<file path="src/rtl/dadda_mac_pipe.sv">
// Three-stage pipelined unsigned multiply-accumulate on a Dadda tree.
// S1: partial products reduced to at most four rows. S2: reduced to two rows.
// S3: carry-propagate add into the output register, plus the persistent
// accumulator for mode 1. All stages share one stall enable.
// GUARD must be at least 1 so the mode-0 sum (2*WIDTH+1 bits) fits in res.
module dadda_mac_pipe #(
  parameter int WIDTH = 8,
  parameter int GUARD = 8
) (
  input  logic                       clk_i,
  input  logic                       rst_i,
  input  logic                       in_valid_i,
  output logic                       in_ready_o,
  input  logic [WIDTH-1:0]           a_i,
  input  logic [WIDTH-1:0]           b_i,
  input  logic [2*WIDTH-1:0]         m_i,
  input  logic                       mode_i,
  input  logic                       clr_i,
  output logic                       out_valid_o,
  input  logic                       out_ready_i,
  output logic [2*WIDTH+GUARD-1:0]   res_o
);

  localparam int PW    = 2 * WIDTH;
  localparam int ACC_W = PW + GUARD;
  localparam int CH    = (WIDTH < 2) ? 2 : WIDTH;  // column capacity
  localparam int BUF   = 2 * CH + 2;               // column bits plus incoming carries
  localparam int R1    = (WIDTH < 4) ? WIDTH : 4;  // rows left after S1

  // bit matrix: one entry per column of weight 2^c, bits packed from index 0
  typedef logic [PW-1:0][CH-1:0] mat_t;
  typedef logic [PW-1:0][15:0]   hgt_t;

  // One Dadda pass: bring every column down to height d, LSB column first,
  // so carries produced in column c are counted in the height of column c+1.
  function automatic void dadda_step(input mat_t mi, input hgt_t hi, input int d,
                                     output mat_t mo, output hgt_t ho);
    logic [BUF-1:0] bits;
    logic [CH:0]    cy;
    logic [CH:0]    cy_n;
    int ncy, n, e, nfa, nha, k, o;
    mo  = '0;
    ho  = '0;
    cy  = '0;
    ncy = 0;
    for (int c = 0; c < PW; c++) begin
      bits = '0;
      n    = 0;
      for (int i = 0; i < CH; i++)
        if (i < int'(hi[c])) begin
          bits[n] = mi[c][i];
          n++;
        end
      for (int i = 0; i <= CH; i++)
        if (i < ncy) begin
          bits[n] = cy[i];
          n++;
        end
      e    = (n > d) ? n - d : 0;
      nfa  = e / 2;
      nha  = e % 2;
      cy_n = '0;
      k    = 0;
      o    = 0;
      for (int f = 0; f < CH; f++)
        if (f < nfa) begin
          mo[c][o] = bits[k] ^ bits[k+1] ^ bits[k+2];
          cy_n[f]  = (bits[k] & bits[k+1]) | (bits[k+2] & (bits[k] ^ bits[k+1]));
          k += 3;
          o++;
        end
      if (nha == 1) begin
        mo[c][o]   = bits[k] ^ bits[k+1];
        cy_n[nfa]  = bits[k] & bits[k+1];
        k += 2;
        o++;
      end
      for (int i = 0; i < BUF; i++)
        if (i >= k && i < n) begin
          mo[c][o] = bits[i];
          o++;
        end
      ho[c] = 16'(o);
      cy    = cy_n;
      ncy   = nfa + nha;
    end
  endfunction

  // Partial-product matrix followed by the Dadda passes whose targets are >= 4.
  // Carries out of the top column are always zero since a*b < 2^PW.
  function automatic mat_t s1_reduce(input logic [WIDTH-1:0] a, input logic [WIDTH-1:0] b);
    mat_t m0, m1;
    hgt_t h0, h1;
    int   dseq [16];
    int   cnt;
    m0 = '0;
    h0 = '0;
    for (int c = 0; c < PW; c++) begin
      cnt = 0;
      for (int i = 0; i < WIDTH; i++)
        if (c - i >= 0 && c - i < WIDTH) begin
          m0[c][cnt] = a[i] & b[c-i];
          cnt++;
        end
      h0[c] = 16'(cnt);
    end
    dseq[0] = 2;
    for (int j = 1; j < 16; j++) dseq[j] = (dseq[j-1] * 3) / 2;
    for (int j = 15; j >= 0; j--)
      if (dseq[j] >= 4 && dseq[j] < WIDTH) begin
        dadda_step(m0, h0, dseq[j], m1, h1);
        m0 = m1;
        h0 = h1;
      end
    return m0;
  endfunction

  // Final two Dadda passes (targets 3 and 2). Every column is treated as full
  // height R1; positions that S1 left empty are constant zero and fold away.
  function automatic mat_t s2_reduce(input logic [R1-1:0][PW-1:0] rows);
    mat_t m0, m1;
    hgt_t h0, h1;
    m0 = '0;
    h0 = '0;
    for (int c = 0; c < PW; c++) begin
      for (int r = 0; r < R1; r++) m0[c][r] = rows[r][c];
      h0[c] = 16'(R1);
    end
    dadda_step(m0, h0, 3, m1, h1);
    dadda_step(m1, h1, 2, m0, h0);
    return m0;
  endfunction

  logic                    en;
  mat_t                    s1_mat_d, s2_mat_d;
  logic [R1-1:0][PW-1:0]   s1_rows_d, s1_rows_q;
  logic [PW-1:0]           s2_r0_d, s2_r1_d, s2_r0_q, s2_r1_q;
  logic [PW-1:0]           s1_m_q, s2_m_q;
  logic                    s1_mode_q, s1_clr_q, s1_valid_q;
  logic                    s2_mode_q, s2_clr_q, s2_valid_q;
  logic [PW-1:0]           prod_d;
  logic [PW:0]             sum0_d;
  logic [ACC_W-1:0]        base_d, acc_d, res_d;
  logic [ACC_W-1:0]        acc_q, res_q;
  logic                    out_valid_q;

  assign en          = !out_valid_q || out_ready_i;
  assign in_ready_o  = en;
  assign out_valid_o = out_valid_q;
  assign res_o       = res_q;

  // S1 combinational: partial products down to R1 rows
  always_comb begin
    s1_rows_d = '0;
    s1_mat_d  = s1_reduce(a_i, b_i);
    for (int r = 0; r < R1; r++)
      for (int c = 0; c < PW; c++)
        s1_rows_d[r][c] = s1_mat_d[c][r];
  end

  // S2 combinational: R1 rows down to a sum row and a carry row
  always_comb begin
    s2_r0_d  = '0;
    s2_r1_d  = '0;
    s2_mat_d = s2_reduce(s1_rows_q);
    for (int c = 0; c < PW; c++) begin
      s2_r0_d[c] = s2_mat_d[c][0];
      s2_r1_d[c] = s2_mat_d[c][1];
    end
  end

  // S3 combinational: carry-propagate add and accumulator update
  always_comb begin
    prod_d = s2_r0_q + s2_r1_q;
    sum0_d = {1'b0, prod_d} + {1'b0, s2_m_q};
    base_d = s2_clr_q ? ACC_W'(s2_m_q) : acc_q;
    acc_d  = base_d + ACC_W'(prod_d);
    res_d  = s2_mode_q ? acc_d : ACC_W'(sum0_d);
  end

  // S1 register: reduced rows and sideband, advancing only when enabled
  always_ff @(posedge clk_i) begin
    if (rst_i) begin
      s1_valid_q <= 1'b0;
      s1_rows_q  <= '0;
      s1_m_q     <= '0;
      s1_mode_q  <= 1'b0;
      s1_clr_q   <= 1'b0;
    end else if (en) begin
      s1_valid_q <= in_valid_i;
      s1_rows_q  <= s1_rows_d;
      s1_m_q     <= m_i;
      s1_mode_q  <= mode_i;
      s1_clr_q   <= clr_i;
    end
  end

  // S2 register: two rows and sideband
  always_ff @(posedge clk_i) begin
    if (rst_i) begin
      s2_valid_q <= 1'b0;
      s2_r0_q    <= '0;
      s2_r1_q    <= '0;
      s2_m_q     <= '0;
      s2_mode_q  <= 1'b0;
      s2_clr_q   <= 1'b0;
    end else if (en) begin
      s2_valid_q <= s1_valid_q;
      s2_r0_q    <= s2_r0_d;
      s2_r1_q    <= s2_r1_d;
      s2_m_q     <= s1_m_q;
      s2_mode_q  <= s1_mode_q;
      s2_clr_q   <= s1_clr_q;
    end
  end

  // S3 register: result, out_valid and accumulator; bubbles leave acc alone
  always_ff @(posedge clk_i) begin
    if (rst_i) begin
      out_valid_q <= 1'b0;
      res_q       <= '0;
      acc_q       <= '0;
    end else if (en) begin
      out_valid_q <= s2_valid_q;
      if (s2_valid_q) begin
        res_q <= res_d;
        if (s2_mode_q) acc_q <= acc_d;
      end
    end
  end

endmodule

</file>
<file path="config.mk">
export PLATFORM = asap7
export DESIGN_NAME = dadda_mac_pipe
export DESIGN_NICKNAME = d
export VERILOG_FILES = /design/src/rtl/dadda_mac_pipe.sv
export SDC_FILE = /design/constraint.sdc
export NUM_CORES = 1
export LEC_CHECK = 0
export ABC_CLOCK_PERIOD_IN_PS = 690
export BUFFER_PORTS_ARGS = -buffer_cell BUFx2_ASAP7_75t_R
export CORE_ASPECT_RATIO = 1.75
export CORE_UTILIZATION = 49
export CORNER = BC
export CTS_BUF_LIST = BUFx4_ASAP7_75t_R BUFx8_ASAP7_75t_R
export CTS_CLUSTER_SIZE = 8
export DETAILED_ROUTE_END_ITERATION = 8
export PLACE_DENSITY = 0.77
export SLEW_MARGIN = 40
export SYNTH_ARGS = -nofsm -noshare
export SYNTH_HDL_FRONTEND = slang
export SYNTH_SLANG_ARGS = --single-unit
</file>
<file path="constraint.sdc">
# times in ps, capacitances in fF
create_clock -name clk_i -period 690 [get_ports clk_i]
set_clock_uncertainty 20 [all_clocks]
set_input_delay 69 -clock clk_i [delete_from_list [all_inputs] [get_ports clk_i]]
set_output_delay 69 -clock clk_i [all_outputs]
set_load 0.5 [all_outputs]
</file>
<file path="asap7_excerpts/config.mk">
# From asap7/config.mk (excerpt)
# The design's config.mk overrides what is set with ?=.
export DONT_USE_CELLS          = *x1p*_ASAP7* *xp*_ASAP7*
export DONT_USE_CELLS          += SDF* ICG*
export PLACE_DENSITY ?= 0.60
export MIN_ROUTING_LAYER       ?= M2
export MIN_CLK_ROUTING_LAYER   ?= M4
export MAX_ROUTING_LAYER       ?= M7
</file>
<file path="asap7_excerpts/tech.lef">
# From asap7/lef/asap7_tech_1x_201209.lef (excerpt)
LAYER M2
  TYPE ROUTING ;
  DIRECTION HORIZONTAL ;
  WIDTH 0.018 ;
  PITCH 0.045 0.036 ;
END M2
LAYER M3
  TYPE ROUTING ;
  DIRECTION VERTICAL ;
  PITCH 0.036 ;
  WIDTH 0.018 ;
END M3
LAYER M4
  TYPE ROUTING ;
  DIRECTION HORIZONTAL ;
  PITCH 0.048 ;
  WIDTH 0.024 ;
END M4
LAYER M5
  TYPE ROUTING ;
  DIRECTION VERTICAL ;
  PITCH 0.048 ;
  WIDTH 0.024 ;
END M5
LAYER M6
  TYPE ROUTING ;
  DIRECTION HORIZONTAL ;
  PITCH 0.064 ;
  WIDTH 0.032 ;
END M6
LAYER M7
  TYPE ROUTING ;
  DIRECTION VERTICAL ;
  PITCH 0.064 ;
  WIDTH 0.032 ;
  TYPE ROUTING ;
  DIRECTION VERTICAL ;
END M7
# From asap7/lef/asap7sc7p5t_28_R_1x_220121a.lef (excerpt)
SITE asap7sc7p5t
  CLASS CORE ;
  SIZE 0.054 BY 0.270 ;
END asap7sc7p5t
</file>
<file path="asap7_excerpts/setRC.tcl">
# From asap7/setRC.tcl (excerpt)
# kohm/um and fF/um, for estimates until the routed wires are extracted.
set_layer_rc -layer M2 -resistance 4.62311E-02 -capacitance 1.84542E-01
set_layer_rc -layer M3 -resistance 3.63251E-02 -capacitance 1.53955E-01
set_layer_rc -layer M4 -resistance 2.03083E-02 -capacitance 1.89434E-01
set_layer_rc -layer M5 -resistance 1.93005E-02 -capacitance 1.71593E-01
set_layer_rc -layer M6 -resistance 1.18619E-02 -capacitance 1.76146E-01
set_layer_rc -layer M7 -resistance 1.25311E-02 -capacitance 1.47030E-01
set_wire_rc -signal -resistance 3.23151E-02 -capacitance 1.73323E-01
set_wire_rc -clock -resistance 5.13971E-02 -capacitance 1.44549E-01
</file>
<file path="asap7_excerpts/cells.lib">
/* Parts of the Liberty data used for synthesis and timing (excerpt, values as in the source). It
   holds, for a selection of cell families, the type with the most total area after synthesis of the
   first run. It also covers part of the worst setup path after layout of the first run. Some of
   that path's arcs have their delay table, with only the index points near the path's slews and
   loads. Where several tables fit an arc's edges, the slowest sets its delay; tables that set no
   delay on this path are left out. The other tables are samples, cut to their first index points.
   All files have the units and conditions of the first. Everything else is left out. */
/* asap7/lib/NLDM/asap7sc7p5t_AO_RVT_FF_nldm_211120.lib.gz */
library (asap7sc7p5t_AO_RVT_FF_nldm_211120) {
  delay_model : table_lookup;
  capacitive_load_unit (1,ff);
  leakage_power_unit : "1pW";
  time_unit : "1ps";
  voltage_unit : "1V";
  input_threshold_pct_fall : 50;
  input_threshold_pct_rise : 50;
  nom_temperature : 0;
  nom_voltage : 0.77;
  output_threshold_pct_fall : 50;
  output_threshold_pct_rise : 50;
  slew_lower_threshold_pct_fall : 10;
  slew_lower_threshold_pct_rise : 10;
  slew_upper_threshold_pct_fall : 90;
  slew_upper_threshold_pct_rise : 90;
  operating_conditions (PVT_0P77V_0C) {
    process : 1;
    temperature : 0;
    voltage : 0.77;
  }
  lu_table_template (delay_template_7x7_x1) {
    variable_1 : input_net_transition;
    variable_2 : total_output_net_capacitance;
  }
  cell (AO221x1_ASAP7_75t_R) {
    area : 0.1458;
    pin (Y) {
      direction : output;
      function : "(A1 * A2) + (B1 * B2) + (C)";
      max_capacitance : 46.08;
      timing () {
        related_pin : "B1";
        timing_sense : positive_unate;
        timing_type : combinational;
        when : "(A1 * !A2 * B2 * !C)";
        cell_rise (delay_template_7x7_x1) {
          index_1 ("5, 10, 20, 40");
          index_2 ("0.72, 1.44, 2.88");
          values ( \
            "16.9394, 19.5447, 24.0049", \
            "18.2913, 20.8882, 25.3343", \
            "21.0983, 23.6875, 28.1323", \
            "25.1362, 27.7753, 32.3348" \
          );
        }
      }
    }
    pin (A1) {
      direction : input;
      capacitance : 0.524398;
    }
    pin (A2) {
      direction : input;
      capacitance : 0.490212;
    }
    pin (B1) {
      direction : input;
      capacitance : 0.570435;
    }
    pin (B2) {
      direction : input;
      capacitance : 0.537586;
    }
    pin (C) {
      direction : input;
      capacitance : 0.534412;
    }
  }
}
/* asap7/lib/NLDM/asap7sc7p5t_INVBUF_RVT_FF_nldm_220122.lib.gz */
library (asap7sc7p5t_INVBUF_RVT_FF_nldm_211120) {
  lu_table_template (delay_template_7x7_x1) {
    variable_1 : input_net_transition;
    variable_2 : total_output_net_capacitance;
  }
  cell (BUFx3_ASAP7_75t_R) {
    area : 0.08748;
    pin (Y) {
      direction : output;
      function : "A";
      max_capacitance : 92.16;
      timing () {
        related_pin : "A";
        timing_sense : positive_unate;
        timing_type : combinational;
        cell_rise (delay_template_7x7_x1) {
          index_1 ("5, 10, 20, 40, 80");
          index_2 ("2.88, 5.76");
          values ( \
            "13.2707, 16.1685", \
            "14.7776, 17.6644", \
            "17.495, 20.3944", \
            "21.1285, 24.0605", \
            "25.8579, 28.8689" \
          );
        }
      }
    }
    pin (A) {
      direction : input;
      capacitance : 0.693513;
    }
  }
}
/* asap7/lib/NLDM/asap7sc7p5t_OA_RVT_FF_nldm_211120.lib.gz */
library (asap7sc7p5t_OA_RVT_FF_nldm_211120) {
  lu_table_template (delay_template_7x7_x1) {
    variable_1 : input_net_transition;
    variable_2 : total_output_net_capacitance;
  }
  cell (OA211x2_ASAP7_75t_R) {
    area : 0.11664;
    leakage_power () {
      value : 109.87;
    }
    pin (Y) {
      direction : output;
      function : "(A1 * B * C) + (A2 * B * C)";
      max_capacitance : 92.16;
      timing () {
        related_pin : "B";
        timing_sense : positive_unate;
        timing_type : combinational;
        when : "(A1 * !A2 * C)";
        cell_rise (delay_template_7x7_x1) {
          index_1 ("10, 20");
          index_2 ("1.44, 2.88, 5.76");
          values ( \
            "21.0047, 23.8775, 28.6563", \
            "23.1398, 26.0131, 30.7879" \
          );
        }
      }
    }
    pin (A1) {
      direction : input;
      capacitance : 0.541166;
    }
    pin (A2) {
      direction : input;
      capacitance : 0.570419;
    }
    pin (B) {
      direction : input;
      capacitance : 0.437017;
    }
    pin (C) {
      direction : input;
      capacitance : 0.447261;
    }
  }
}
/* asap7/lib/NLDM/asap7sc7p5t_SIMPLE_RVT_FF_nldm_211120.lib.gz */
library (asap7sc7p5t_SIMPLE_RVT_FF_nldm_250407) {
  lu_table_template (delay_template_7x7) {
    variable_1 : input_net_transition;
    variable_2 : total_output_net_capacitance;
  }
  power_lut_template (power_template_7x7) {
    variable_1 : input_transition_time;
    variable_2 : total_output_net_capacitance;
  }
  cell (AND2x2_ASAP7_75t_R) {
    area : 0.08748;
    cell_leakage_power : 91.3895;
    leakage_power () {
      value : 91.3895;
    }
    pin (Y) {
      direction : output;
      function : "(A * B)";
      max_capacitance : 92.16;
    }
    pin (A) {
      direction : input;
      capacitance : 0.565527;
    }
    pin (B) {
      direction : input;
      capacitance : 0.577011;
    }
  }
  cell (AND5x1_ASAP7_75t_R) {
    area : 0.11664;
    pin (Y) {
      direction : output;
      function : "(A * B * C * D * E)";
      max_capacitance : 368.64;
      timing () {
        related_pin : "E";
        timing_sense : positive_unate;
        timing_type : combinational;
        cell_rise (delay_template_7x7) {
          index_1 ("10, 20, 40");
          index_2 ("5.76, 11.52");
          values ( \
            "43.8972, 59.8088", \
            "44.9093, 60.8201", \
            "46.409, 62.3741" \
          );
        }
      }
    }
    pin (A) {
      direction : input;
      capacitance : 0.565781;
    }
    pin (B) {
      direction : input;
      capacitance : 0.521039;
    }
    pin (C) {
      direction : input;
      capacitance : 0.519626;
    }
    pin (D) {
      direction : input;
      capacitance : 0.519304;
    }
    pin (E) {
      direction : input;
      capacitance : 0.560405;
    }
  }
  cell (NAND2x1_ASAP7_75t_R) {
    area : 0.08748;
    cell_leakage_power : 73.0228;
    leakage_power () {
      value : 73.0228;
    }
    pin (Y) {
      direction : output;
      function : "(!A) + (!B)";
      max_capacitance : 46.08;
      internal_power () {
        related_pin : "B";
        rise_power (power_template_7x7) {
          index_1 ("5, 10");
          index_2 ("0.72, 1.44");
          values ( \
            "0.258992, 0.283162", \
            "0.236216, 0.257186" \
          );
        }
      }
    }
    pin (A) {
      direction : input;
      capacitance : 1.07898;
    }
    pin (B) {
      direction : input;
      capacitance : 1.08055;
    }
  }
  cell (NOR2x1_ASAP7_75t_R) {
    area : 0.08748;
    pin (Y) {
      direction : output;
      function : "(!A * !B)";
      max_capacitance : 46.08;
      timing () {
        related_pin : "A";
        timing_sense : negative_unate;
        timing_type : combinational;
        cell_fall (delay_template_7x7) {
          index_1 ("20, 40, 80, 160");
          index_2 ("1.44, 2.88, 5.76");
          values ( \
            "13.0528, 16.8839, 23.7075", \
            "16.8677, 21.8466, 29.9675", \
            "21.9238, 28.4973, 39.1519", \
            "28.8276, 37.3514, 51.4132" \
          );
        }
      }
    }
    pin (A) {
      direction : input;
      capacitance : 1.08944;
    }
    pin (B) {
      direction : input;
      capacitance : 1.10419;
    }
  }
  cell (XNOR2x2_ASAP7_75t_R) {
    area : 0.16038;
    cell_leakage_power : 154.365;
    leakage_power () {
      value : 154.365;
    }
    pin (Y) {
      direction : output;
      function : "(A * B) + (!A * !B)";
      max_capacitance : 92.16;
    }
    pin (A) {
      direction : input;
      capacitance : 1.08224;
    }
    pin (B) {
      direction : input;
      capacitance : 1.01434;
    }
  }
}
/* asap7/lib/NLDM/asap7sc7p5t_SEQ_RVT_FF_nldm_220123.lib */
library (asap7sc7p5t_SEQ_RVT_FF_nldm_220123) {
  lu_table_template (delay_template_7x7) {
    variable_1 : input_net_transition;
    variable_2 : total_output_net_capacitance;
  }
  power_lut_template (passive_power_template_7x1) {
    variable_1 : input_transition_time;
  }
  cell (DFFHQNx1_ASAP7_75t_R) {
    area : 0.2916;
    leakage_power () {
      value : 150.698;
    }
    pin (QN) {
      direction : output;
      function : "IQN";
      max_capacitance : 46.08;
      timing () {
        related_pin : "CLK";
        timing_sense : non_unate;
        timing_type : rising_edge;
        cell_rise (delay_template_7x7) {
          index_1 ("5, 10, 20, 40");
          index_2 ("2.88, 5.76");
          values ( \
            "42.5329, 51.6495", \
            "44.0722, 53.2093", \
            "46.6707, 55.7888", \
            "50.3807, 59.4977" \
          );
        }
      }
    }
    pin (CLK) {
      direction : input;
      capacitance : 0.52201;
      internal_power () {
        when : "(!D * !QN)";
        fall_power (passive_power_template_7x1) {
          index_1 ("5, 10, 20");
          values ( \
            "0.729938, 0.724046, 0.718802" \
          );
        }
      }
    }
    pin (D) {
      direction : input;
      capacitance : 0.62135;
    }
    ff (IQN,IQNN) {
      clocked_on : "CLK";
      next_state : "!D";
    }
  }
}
</file>
Word-level counts from Yosys, hierarchy flattened
Index checks and enable logic that the tools add are counted.

operators by class
  add/subtract/negate cells = 3
  mux-type cells = 2
  bitwise operators = 264
  reductions and logical operators = 4

operators by type and width
  cell              count
  $and 1x1->1       146
  $xor 1x1->1       82
  $mux 24           2
  $or 1x1->1        36
  $add 24x16->24    1
  $add 16x16->17    1
  $add 15x16->16    1
  $reduce_and 3->1  1
  $reduce_and 2->1  1
  $logic_not 1->1   1
  $logic_or 1x1->1  1

storage, ports and cells
  bits in registers = 164
  bits of input ports = 38
  output and inout bits = 26
  word-level logic and storage cells = 290

Logic depth before layout (Yosys ltp)
Gate-level depths: netlist of the first run.

  depth after elaboration = 7
  gate-level depth with buffers = 14

Least setup slack after synthesis of the first run
Ideal clock, no wire load.

  path kind = register to register
  start = register s2_r0_q[3]
  end = register res_q[16], in the netlist res_o[16]
  library setup time = 15.1 ps
  arrival = 355.0 ps
  required time = 654.9 ps
  setup slack = 299.8 ps
  stages on the path, launching flop included = 14
  path buffers = 0
  path through = DFFHQNx1 -> NOR2x1 -> FAx1 -> MAJx2 -> OA211x2 -> OA31x2 -> OA22x2 -> XNOR2x2 -> XNOR2x2 -> AND5x2 -> AND4x1 -> AO31x2 -> OA31x2 -> OA31x2

between the ends
  longest elaborated chain between the ends = 3

ends and longest elaborated chain
  what                                              line      RTL
  from (decl)                                       137       logic [PW-1:0] s2_r0_d, s2_r1_d, s2_r0_q, s2_r1_q;
  from (signal assigned)                            209       s2_r0_q <= s2_r0_d;
  $add 15x16->16 *                                  174       prod_d = s2_r0_q + s2_r1_q;
  $add 24x16->24 or $add 16x16->17 (tied branches)  177, 175
  $mux 24 *                                         178       res_d = s2_mode_q ? acc_d : ACC_W'(sum0_d);
  to (signal assigned)                              226       res_q <= res_d;
  to (decl)                                         144       logic [ACC_W-1:0] acc_q, res_q;

Every way passes the cells marked *; elsewhere a longest branch is shown, timed or not.
A chain may end at the register's enable or synchronous reset.

Worst setup path in the final report of the first run
  start = register s2_r0_q[3]
  end = register res_q[15], in the netlist res_o[15]

The elaborated chain is that of the path after synthesis.

Use of the excerpt's cells after synthesis of the first run
instances and area
  cell type         count  total area (um2)
  DFFHQNx1          164    47.822
  NAND2x1           127    11.110
  OA211x2           95     11.081
  XNOR2x2           68     10.906
  AND2x2            98     8.573
  NOR2x1            45     3.937
  AO221x1           12     1.750
  AND5x1            2      0.233
  other types (38)  616    60.099
  total             1,227  155.510

Cell delays on the worst setup path of the routed design of the first run
Loads are pin plus wire capacitance. Wire resistance can move a delay away from a plain table lookup.

start of the path
  path kind = register to register
  launch clock arrival = 48.7 ps

arcs
  cell type  pins       edges         input wire delay (ps)  input slew (ps)  load (fF)  arc delay (ps)  arrival at the output (ps)
  DFFHQNx1   CLK -> QN  rise -> rise  0.0                    12.8             5.45       52.6            101.2
  NOR2x1     A -> Y     rise -> fall  0.7                    41.5             1.83       18.4            120.3
  FAx1       CI -> SN   fall -> rise  0.1                    20.6             2.42       50.3            170.8
  BUFx3      A -> Y     rise -> rise  0.3                    54.1             4.28       24.1            195.1
  BUFx3      A -> Y     rise -> rise  0.3                    13.2             4.76       17.2            212.7
  OR2x2      B -> Y     rise -> rise  0.7                    13.5             0.65       14.7            228.1
  OA31x2     B1 -> Y    rise -> rise  0.0                    6.8              3.19       24.7            252.9
  AO31x2     A3 -> Y    rise -> rise  0.2                    15.3             2.15       18.5            271.6
  AO221x1    B1 -> Y    rise -> rise  0.1                    12.5             0.65       18.7            290.4
  AND5x1     E -> Y     rise -> rise  0.1                    10.0             3.21       36.6            327.1
  AO32x1     B1 -> Y    rise -> rise  0.8                    26.9             2.31       27.9            355.7
  OR3x1      B -> Y     rise -> rise  0.3                    19.6             0.74       14.0            370.1
  AND4x1     C -> Y     rise -> rise  0.1                    7.1              2.24       27.0            397.1
  OA211x2    B -> Y     rise -> rise  0.3                    19.7             2.43       24.9            422.3
  OR2x2      A -> Y     rise -> rise  0.3                    13.5             0.81       15.8            438.5
  AO221x1    B1 -> Y    rise -> rise  0.1                    6.1              0.71       17.2            455.8

end of the path
  arrival = 455.8 ps
  required time = 711.5 ps
  setup slack = 255.7 ps

==> results of run 1 <==
==> Yosys cell counts (3+ instances only) <==
cell      instances  area share (%)
OA22x2            6            0.56
NAND3x1           5            0.52
FAx1             35             4.6
XOR2x2           23             2.4
NOR3x1            3            0.31
INVx1           157             4.4
AO221x1          12             1.1
AO31x2            4            0.60
BUFx2            73             3.4
OAI22x1           6            0.56
AOI211x1          4            0.45
OA31x2            4            0.56
AND3x1           35             2.0
OAI21x1          11            0.83
AO211x2           6            0.90
OR4x1             3            0.20
NOR2x1           45             2.5
OR3x1            19             1.1
XNOR2x1           4            0.45
AOI22x1           6            0.56
MAJx2            26             2.2
AND4x1            8            0.53
AND2x2           98             5.5
OA211x2          95             7.1
DFFHQNx1        164              31
XNOR2x2          68             7.0
OR2x2            36             2.0
OA21x2           37             2.4
NAND2x1         127             7.1
AO32x1            9            0.68
AOI21x1          19             1.4
AO21x1           59             3.3
AO22x1            4            0.34
==> stage by stage <==
step	hold slack [ps]	util, %	instance area (µm²)	power [µW]
after floorplan	14.5	-	156	710
after global placement	16.2	51.6	160	736
after detailed placement	16.2	51.6	160	739
after CTS	14.6	53.0	165	1010
after global routing	14.3	53.2	165	1040
final	16.7	53.2	165	1010
==> layer usage <==
| layer | GRT usage, % | wire length, µm | vias to the layer above |
|---|---|---|---|
| M1 | - | - | 4026 |
| M2 | 17.0 | 975 | 5587 |
| M3 | 21.5 | 1640 | 329 |
| M4 | 1.71 | 130 | 60 |
| M5 | 2.70 | 73 | 0 |
| M6 | 0 | 0 | 0 |
| M7 | 0 | 0 | - |
==> state kept, by name (all words and copies together) (netlist names), 13 cells and up <==
signal and count:
s1_rows_q 49, acc_q 24, res_o 24, s1_m_q 16, s2_m_q 16, s2_r0_q 15, s2_r1_q 13
==> worst max-delay path by stage <==
stage,start,to,slack [ps],cells past startpoint
floorplan,s2_r0_q[3]$_SDFFE_PP0P_,res_o[16]$_SDFFE_PP0P_,300,13
global placement,s2_r0_q[3]$_SDFFE_PP0P_,res_o[15]$_SDFFE_PP0P_,196,13
detailed placement,s2_r0_q[3]$_SDFFE_PP0P_,res_o[15]$_SDFFE_PP0P_,185,13
CTS,s2_r0_q[3]$_SDFFE_PP0P_,res_o[15]$_SDFFE_PP0P_,189,13
global route,s2_r0_q[3]$_SDFFE_PP0P_,res_o[15]$_SDFFE_PP0P_,245,15
finish,s2_r0_q[3]$_SDFFE_PP0P_,res_o[15]$_SDFFE_PP0P_,256,15
==> worst max-delay path, stage by stage, from the launching register on <==
cell and delay, ps:
DFFHQNx1 53, NOR2x1 18, FAx1 50, BUFx3 24
BUFx3 17, OR2x2 15, OA31x2 25, AO31x2 18
AO221x1 19, AND5x1 37, AO32x1 28, OR3x1 14
AND4x1 27, OA211x2 25, OR2x2 16, AO221x1 17
==> final cells by class <==
type / instances / share of cell area (%)
clock buffers: 22 / 2.15
clock inverters: 10 / 0.564
inverters: 157 / 4.18
multi-input cells: 832 / 57.7
flip-flops and latches: 164 / 28.9
well taps: 172 / 3.03
repair buffers: 71 / 3.45
==> kinds of logic (layout without fill, tap and decap cells) <==
| family | Yosys count | in the layout | synth area share, % |
|---|---|---|---|
| AND/OR/NAND/NOR | 386 | 386 | 22.4 |
| AO/OA/AOI/OAI | 290 | 290 | 22.3 |
| buffers and inverters | 231 | 260 | 7.93 |
| flip-flops | 164 | 164 | 30.8 |
| XOR/XNOR | 95 | 95 | 9.83 |
| adder cells (fa/ha/maj) | 61 | 61 | 6.79 |
==> power by group through the flow <==
stage	sequential (µW)	combinational, µW	clock [µW]
after floorplan	421	289	0
after global placement	425	310	0
after detailed placement	426	313	0
after CTS	415	313	285
after global routing	416	327	296
final	414	315	282
==> impl_metrics.csv, run 1 <==
group,metric,value,unit
clock_network,path_clk_slew,13,ps
placement,hpwl,2.14,mm
hold_path,hold_start,"res_o[22]$_SDFFE_PP0P_",
detailed_routing,route.antenna.remaining_nets,0,
placement,dp_slack,185,ps
timing,setup_tns,0,ps
cells_and_area,seq_area,47.8,µm²
cells_and_area,nets,1316,
logic_synthesis,yosysSeqAreaShare,30.8,%
clock_network,cts_resized,0,
timing,fin_crit,434,ps
cells_and_area,multiInputGateArea,95.4,µm²
timing,max_slew.worst_pin.slew,279,ps
die,num_rows,86,
cells_and_area,antenna_cells,0,
timing,finalHoldViolations,0,
detailed_routing,viasPerCell,7.00,
placement,gp_congestion,0.554,
clock_network,cts_tree,"built",
global_routing,grt_max_degree,135,
critical_path,regToRegEndpoint,"res_o[15]$_SDFFE_PP0P_",
logic_synthesis,synthCells,1227,
detailed_routing,wirelength,2.82,mm
logic_synthesis,yosysWarnings,1,
power_and_ir_drop,power_density,6120,mW/mm²
cells_and_area,final_cell_mix,"164 x DFFHQNx1, 155 x INVx1, 127 x NAND2x1",
cells_and_area,drive_above_1_share,41.5,%
detailed_routing,drtIter0Drc,274,
critical_path,rrSetupSlack,256,ps
critical_path,start_kind,"flop",
critical_path,path_class,"flop to flop",
clock_network,insertion_delay,52,ps
critical_path,r2r_cells,15,
timing,setup_viol,0,
critical_path,crit_required,712,ps
clock_network,clockBufferDepth,2,
power_and_ir_drop,p_sw,314,µW
clock_network,cts_post_setup_buffers_inserted,0,
timing,timing.fmax,2.30,GHz
critical_path,end_kind,"flop",
power_and_ir_drop,clkPwrFrac,27.9,%
critical_path,worstPathMaxFanout,5,
detailed_routing,vias,10000,
power_and_ir_drop,power_frac_comb,31.1,%
clock_network,postCtsHoldBufs,0,
hold_path,hold_class,"flop to flop",
placement,placedCellCount,1393,
timing,slew_headroom,12.8,%
global_routing,grt_first_pass_wirelength,4.61,mm
detailed_routing,dr.pass1.iters,4,
power_and_ir_drop,p_sw_share,31.0,%
timing,finalCritPeriodShare,62.9,%
placement,numPortBuffers,63,
timing,rsz0062_at_grt,"false",
critical_path,r2r_start,"s2_r0_q[3]$_SDFFE_PP0P_",
logic_synthesis,synth_cell_type_count,46,
clock_network,numCtsBuffers,17,
global_routing,grt.total_usage,8.97,%
die,coreArea,311,µm²
critical_path,crit_arrival,456,ps
die,io_pins,64,
power_and_ir_drop,leakage,0.115,µW
power_and_ir_drop,intPower,698,µW
hold_path,hold_depth,1,
global_routing,grt_pass1_vias,9558,
hold_path,holdPathEnd,"res_o[22]$_SDFFE_PP0P_",
cells_and_area,instances_no_fill,1428,
die,initial_core_util,50.0,%
cells_and_area,nFillCells,1599,
power_and_ir_drop,peakVddDrop,2.18,mV
die,die_area,395,µm²
clock_network,numClockSinks,164,
die,die_width,15.5,µm
cells_and_area,area_delta_synth_final,6.33,%
logic_synthesis,syn_nets,1300,
detailed_routing,avgRoutedWirePerCell,1.98,µm
die,die_h,25.6,µm
logic_synthesis,syn_avg_cell_area,0.127,µm²
power_and_ir_drop,seqPwrFrac,40.9,%
logic_synthesis,ys_async_sr_fraction,0,%
logic_synthesis,synth_ff_type,"DFFHQNx1",
run,drv_cap,0,
clock_network,cts_max_level,4,
cells_and_area,final_common_cell,"DFFHQNx1",
logic_synthesis,syn_area,156,µm²
global_routing,grt_overflow,0,
clock_network,root_buffer,"BUFx8",
detailed_routing,drc,0,
timing,maxSlewViolCount,0,
timing,layout_setup_ws,256,ps
run_status,status,"completed",
logic_synthesis,ys_ff_latch,164,
Note: power is estimated with default switching activity, not from simulation.
==> run 2, diff against run 1 <==
- ABC_CLOCK_PERIOD_IN_PS: 690 -> 460
- clock period: 690 -> 460 ps (I/O delays scaled with it)
==> run 2 against run 1 <==
First-iteration DRC count fell by 6.2%. Combinational power rose by 50%. Fmax increased by 7.4%. Worst hold slack worse by 12 ps. Largest power group unchanged. Routed wire length up 2.1%.
==> impl_metrics.csv, run 2 (synthesis gave the netlist of run 1 again) <==
group,metric,value,unit
global_routing,grt_overflow,0,
die,num_rows,86,
timing,max_slew.worst_pin.slew,127,ps
timing,slew_headroom,60.4,%
die,die_width,15.5,µm
cells_and_area,top_register,"s1_rows_q",
placement,gp_congestion,0.554,
critical_path,rrSetupSlack,56,ps
timing,setup_tns,0,ps
placement,hpwl,2.25,mm
die,die_area,395,µm²
cells_and_area,antenna_cells,0,
critical_path,crit_required,481,ps
detailed_routing,route.antenna.remaining_nets,0,
power_and_ir_drop,power_density,9070,mW/mm²
clock_network,insertion_delay,53,ps
timing,maxSlewViolCount,0,
detailed_routing,drt-m2-wl,967,µm
cells_and_area,drive_above_1_share,42.4,%
run_status,status,"completed",
clock_network,path_clk_slew,15,ps
clock_network,clockBufferDepth,2,
power_and_ir_drop,p_sw,483,µW
global_routing,grt_pass1_vias,9794,
timing,rsz0062_at_grt,"false",
power_and_ir_drop,total_power,1520,µW
cells_and_area,area_delta_synth_final,7.76,%
cells_and_area,final_cell_mix,"164 x DFFHQNx1, 155 x INVx1, 127 x NAND2x1",
clock_network,cts_max_level,4,
timing,fin_crit,404,ps
hold_path,hold_start,"out_ready_i",
die,io_pins,64,
clock_network,cts_tree,"built",
detailed_routing,wl_m4,138,µm
critical_path,r2r_cells,14,
power_and_ir_drop,p_sw_share,31.8,%
detailed_routing,avgRoutedWirePerCell,1.99,µm
critical_path,cp-startpoint,"s2_r0_q[0]$_SDFFE_PP0P_",
critical_path,crit_arrival,425,ps
cells_and_area,largest_reg_flops,49,
timing,timing.fmax,2.47,GHz
cells_and_area,nFillCells,1617,
detailed_routing,wirelength,2.88,mm
run,drv_cap,0,
global_routing,grt.total_usage,9.09,%
timing,finalHoldViolations,0,
clock_network,cts_post_setup_buffers_inserted,0,
power_and_ir_drop,peakVddDrop,2.60,mV
power_and_ir_drop,intPower,1040,µW
cells_and_area,nets,1336,
timing,setup_viol,0,
hold_path,hold_class,"input pin to flop",
die,coreArea,311,µm²
power_and_ir_drop,power_frac_comb,31.2,%
cells_and_area,final_common_cell,"DFFHQNx1",
die,die_h,25.6,µm
critical_path,regToRegEndpoint,"res_o[15]$_SDFFE_PP0P_",
global_routing,grt_max_degree,97,
critical_path,worstPathMaxFanout,5,
timing,finalCritPeriodShare,87.9,%
detailed_routing,viasPerCell,6.99,
power_and_ir_drop,seqPwrFrac,40.9,%
critical_path,r2r_start,"s2_r0_q[0]$_SDFFE_PP0P_",
clock_network,root_buffer,"BUFx8",
die,initial_core_util,50.0,%
detailed_routing,dr.pass1.iters,4,
critical_path,start_kind,"flop",
detailed_routing,drtIter0Drc,257,
critical_path,path_class,"flop to flop",
power_and_ir_drop,clkPwrFrac,27.9,%
critical_path,end_kind,"flop",
clock_network,numClockSinks,164,
detailed_routing,vias,10100,
clock_network,numCtsBuffers,17,
detailed_routing,m3_length,1.68,mm
global_routing,grt_first_pass_wirelength,4.67,mm
detailed_routing,drc,0,
hold_path,hold_depth,4,
placement,numPortBuffers,63,
hold_path,holdPathEnd,"s2_r1_q[15]$_SDFFE_PP0P_",
power_and_ir_drop,leakage,0.116,µW
[run 2: timing repair]
action / 4_1_cts / 5_1_grt
endpoints found under the hold margin: 13 / 0
endpoints found under the setup margin: 0 / 0
hold buffers: 13 / 0
resized for setup: 0 / 0
[run 2: worst max path at each step]
stage / to / depth (start not counted)
after floorplan: res_o[16]$_SDFFE_PP0P_ / 13
after global placement: res_o[15]$_SDFFE_PP0P_ / 14
after detailed placement: res_o[16]$_SDFFE_PP0P_ / 13
after CTS: res_o[15]$_SDFFE_PP0P_ / 14
after global routing: res_o[15]$_SDFFE_PP0P_ / 14
final: res_o[15]$_SDFFE_PP0P_ / 14
[run 2: stage by stage]
stage / area [µm²] / utilization [%] / std cells / hold slack, ps / setup slack (ps)
final: 168 / 53.9 / 1448 / 4.98 / 55.8
after global routing: 168 / 53.9 / 1448 / 2.14 / 44.2
after CTS: 167 / 53.8 / 1447 / 2.52 / 58.0
after detailed placement: 161 / 51.8 / 1402 / 15.8 / 56.2
after global placement: 161 / 51.8 / 1402 / 15.9 / 60.2
after floorplan: 156 / - / 1227 / 14.5 / 69.8
[run 2: layout make-up]
class	count	area, µm²	share of cell area (%)
Multi-Input combinational cell	832	95.4	56.9
Sequential cell	164	47.8	28.5
Timing Repair Buffer	91	7.32	4.37
Inverter	157	6.91	4.12
Tap cell	172	5.02	2.99
Clock buffer	19	3.25	1.94
Clock inverter	13	1.85	1.10
[run 2: critical path, cell delays in order (launching register included)]
cell and delay [ps]:
DFFHQNx1 53, NOR2x1 18, FAx1 30, FAx1 27, INVx1 15, AO221x1 28, AO31x2 20, AO221x1 19
AND5x1 36, AO32x1 27, OR3x1 14, AND4x1 26, OA211x2 25, OR2x2 16, AO221x1 17
[run 2: layer usage]
metal | vias to the layer above | global-route usage (%) | share of wire (%)
M1 | 4064 | - | -
M2 | 5604 | 17.0 | 34
M3 | 383 | 21.9 | 58
M4 | 66 | 1.62 | 4.8
M5 | 2 | 2.95 | 3.3
M6 | 0 | 0 | 0
M7 | - | 0 | 0
[run 2: power groups by stage]
| stage | Combinational [µW] | Clock, µW | Sequential (µW) |
|---|---|---|---|
| final | 474 | 424 | 622 |
| after global routing | 492 | 442 | 624 |
| after CTS | 473 | 426 | 623 |
| after detailed placement | 470 | 0 | 640 |
| after global placement | 466 | 0 | 639 |
| after floorplan | 434 | 0 | 631 |
==> run 3, diff against run 2 <==
- BUFFER_PORTS_ARGS: -buffer_cell BUFx2_ASAP7_75t_R -> unset
- DONT_BUFFER_PORTS: unset -> 1
- GPL_ROUTABILITY_DRIVEN: unset -> 1
- PLACE_DENSITY: 0.77 -> 0.75
==> run 3 against run 2 <==
Critical path depth decreased by 1. Clock-buffer cell count grew 1. Cell count fell by 0.90%. Worst setup slack worse by 1.5 ps. Via count is 0.53% higher. Fmax decreased by 0.36%. Global-route usage grew 0.31 points.
==> impl_metrics.csv, run 3 (synthesis gave the netlist of run 1 again) <==
group,metric,value,unit
detailed_routing,wl_m4,166,µm
cells_and_area,nets,1323,
critical_path,crit_top_cell,"AO221x1",
critical_path,crit_required,487,ps
timing,finalHoldViolations,0,
critical_path,worstPathMaxFanout,7,
detailed_routing,viasPerCell,7.09,
power_and_ir_drop,power_density,9160,mW/mm²
power_and_ir_drop,clkPwrFrac,28.7,%
critical_path,path_class,"flop to flop",
hold_path,holdPathEnd,"s1_rows_q[51]$_SDFFE_PP0P_",
die,coreArea,311,µm²
critical_path,critPathSlowestCell,"DFFHQNx1",
cells_and_area,top_register,"s1_rows_q",
detailed_routing,route.antenna.remaining_nets,0,
critical_path,rrSetupSlack,54,ps
critical_path,crit_chain,"NOR2x1 -> FAx1 -> BUFx3 -> AO221x1 -> AO21x1 -> AO221x1 -> AND5x1 -> AO32x1 -> OR3x1 -> AND4x1 -> OA211x2 -> OR2x2 -> AO221x1",
hold_path,hold_depth,3,
power_and_ir_drop,peakVddDrop,3.14,mV
hold_path,hold_start,"b_i[0]",
detailed_routing,drt-m2-wl,943,µm
global_routing,grt_max_degree,102,
timing,rsz0062_at_grt,"false",
critical_path,regToRegEndpoint,"res_o[15]$_SDFFE_PP0P_",
timing,timing.fmax,2.46,GHz
detailed_routing,vias,10200,
clock_network,cts_resized,0,
die,num_rows,86,
timing,max_slew.worst_pin.slew,173,ps
timing,fin_crit,406,ps
clock_network,numCtsBuffers,17,
clock_network,cts_post_setup_buffers_inserted,0,
cells_and_area,largest_reg_flops,49,
placement,gp_congestion,0.543,
die,die_area,395,µm²
die,die_h,25.6,µm
clock_network,cts_tree,"built",
detailed_routing,drc,0,
clock_network,cts_max_level,4,
critical_path,end_kind,"flop",
die,io_pins,64,
global_routing,grt_pass1_vias,9724,
run_status,status,"completed",
cells_and_area,final_common_cell,"DFFHQNx1",
timing,whs,3.33,ps
clock_network,root_buffer,"BUFx8",
cells_and_area,nFillCells,1576,
cells_and_area,final_cell_mix,"164 x DFFHQNx1, 155 x INVx1, 127 x NAND2x1",
clock_network,clockBufferDepth,2,
detailed_routing,avgRoutedWirePerCell,2.09,µm
detailed_routing,m3_length,1.77,mm
cells_and_area,antenna_cells,0,
critical_path,r2r_start,"s2_r0_q[3]$_SDFFE_PP0P_",
global_routing,grt.total_usage,9.40,%
power_and_ir_drop,p_sw,478,µW
clock_network,insertion_delay,50,ps
die,die_width,15.5,µm
critical_path,cpPeakStageDelay,52,ps
global_routing,grt_overflow,0,
run,drv_cap,0,
placement,hpwl,2.19,mm
timing,setup_viol,0,
power_and_ir_drop,intPower,1050,µW
placement,numPortBuffers,0,
die,initial_core_util,50.0,%
clock_network,postCtsHoldBufs,64,
critical_path,start_kind,"flop",
power_and_ir_drop,power_frac_comb,30.7,%
hold_path,hold_class,"input pin to flop",
detailed_routing,dr.pass1.iters,4,
power_and_ir_drop,seqPwrFrac,40.7,%
critical_path,crit_arrival,433,ps
detailed_routing,wirelength,3.00,mm
power_and_ir_drop,leakage,0.116,µW
cells_and_area,drive_above_1_share,41.8,%
detailed_routing,drtIter0Drc,259,
clock_network,path_clk_slew,14,ps
timing,maxSlewViolCount,0,
timing,setup_tns,0,ps
global_routing,grt_first_pass_wirelength,4.75,mm
critical_path,r2r_cells,13,
timing,slew_headroom,46.0,%
timing,finalCritPeriodShare,88.2,%
cells_and_area,area_delta_synth_final,7.36,%
clock_network,numClockSinks,164,
power_and_ir_drop,p_sw_share,31.3,%
## run 3: cell type report
type                    instances  area (µm²)  area share [%]
clock inverters                12        1.76            1.06
well taps                     172        5.02            3.00
flip-flops and latches        164        47.8            28.6
inverters                     157        6.93            4.15
clock buffers                  20        3.50            2.10
repair buffers                 78        6.52            3.90
multi-input cells             832        95.4            57.1
## run 3: how the worst max path moves through the flow
stage | cells after the start | startpoint | end
4_1_cts | 13 | s2_r0_q[3]$_SDFFE_PP0P_ | res_o[15]$_SDFFE_PP0P_
6_report | 13 | s2_r0_q[3]$_SDFFE_PP0P_ | res_o[15]$_SDFFE_PP0P_
5_1_grt | 13 | s2_r0_q[3]$_SDFFE_PP0P_ | res_o[15]$_SDFFE_PP0P_
3_3_place_gp | 13 | s2_r0_q[3]$_SDFFE_PP0P_ | res_o[15]$_SDFFE_PP0P_
2_1_floorplan | 13 | s2_r0_q[3]$_SDFFE_PP0P_ | res_o[16]$_SDFFE_PP0P_
3_5_place_dp | 13 | s2_r0_q[3]$_SDFFE_PP0P_ | res_o[15]$_SDFFE_PP0P_
## run 3: worst max-delay path: cells and delay by family (launching register included)
family          cells  cell delay [ps]
compound gates      6              153
fa+ha+maj           1               50
buf+inv             1               29
flops               1               52
simple gates        5               97
## run 3: power by group through the flow
stage          Clock [µW]  Combinational (µW)  Sequential (µW)
2_1_floorplan           0                 434              631
3_3_place_gp            0                 445              639
3_5_place_dp            0                 449              640
4_1_cts               441                 467              622
5_1_grt               459                 487              624
6_report              438                 469              622
## run 3: through the flow
stage	std cells	area [µm²]	worst slack [ps]	utilization, %	power, µW
after global placement	1336	156	57.4	50.3	1080
after detailed placement	1336	156	50.5	50.3	1090
after floorplan	1227	156	69.8	-	1070
after CTS	1432	166	53.2	53.5	1530
after global routing	1435	167	40.3	53.7	1570
final	1435	167	54.3	53.7	1530
## run 3: layer usage
| metal | track usage [%] | part of all wire (%) | vias up |
|---|---|---|---|
| M7 | 0 | 0 | - |
| M6 | 0 | 0 | 0 |
| M5 | 3.34 | 3.7 | 0 |
| M4 | 2.28 | 5.5 | 67 |
| M3 | 23.0 | 59 | 378 |
| M2 | 16.3 | 31 | 5685 |
| M1 | - | - | 4043 |
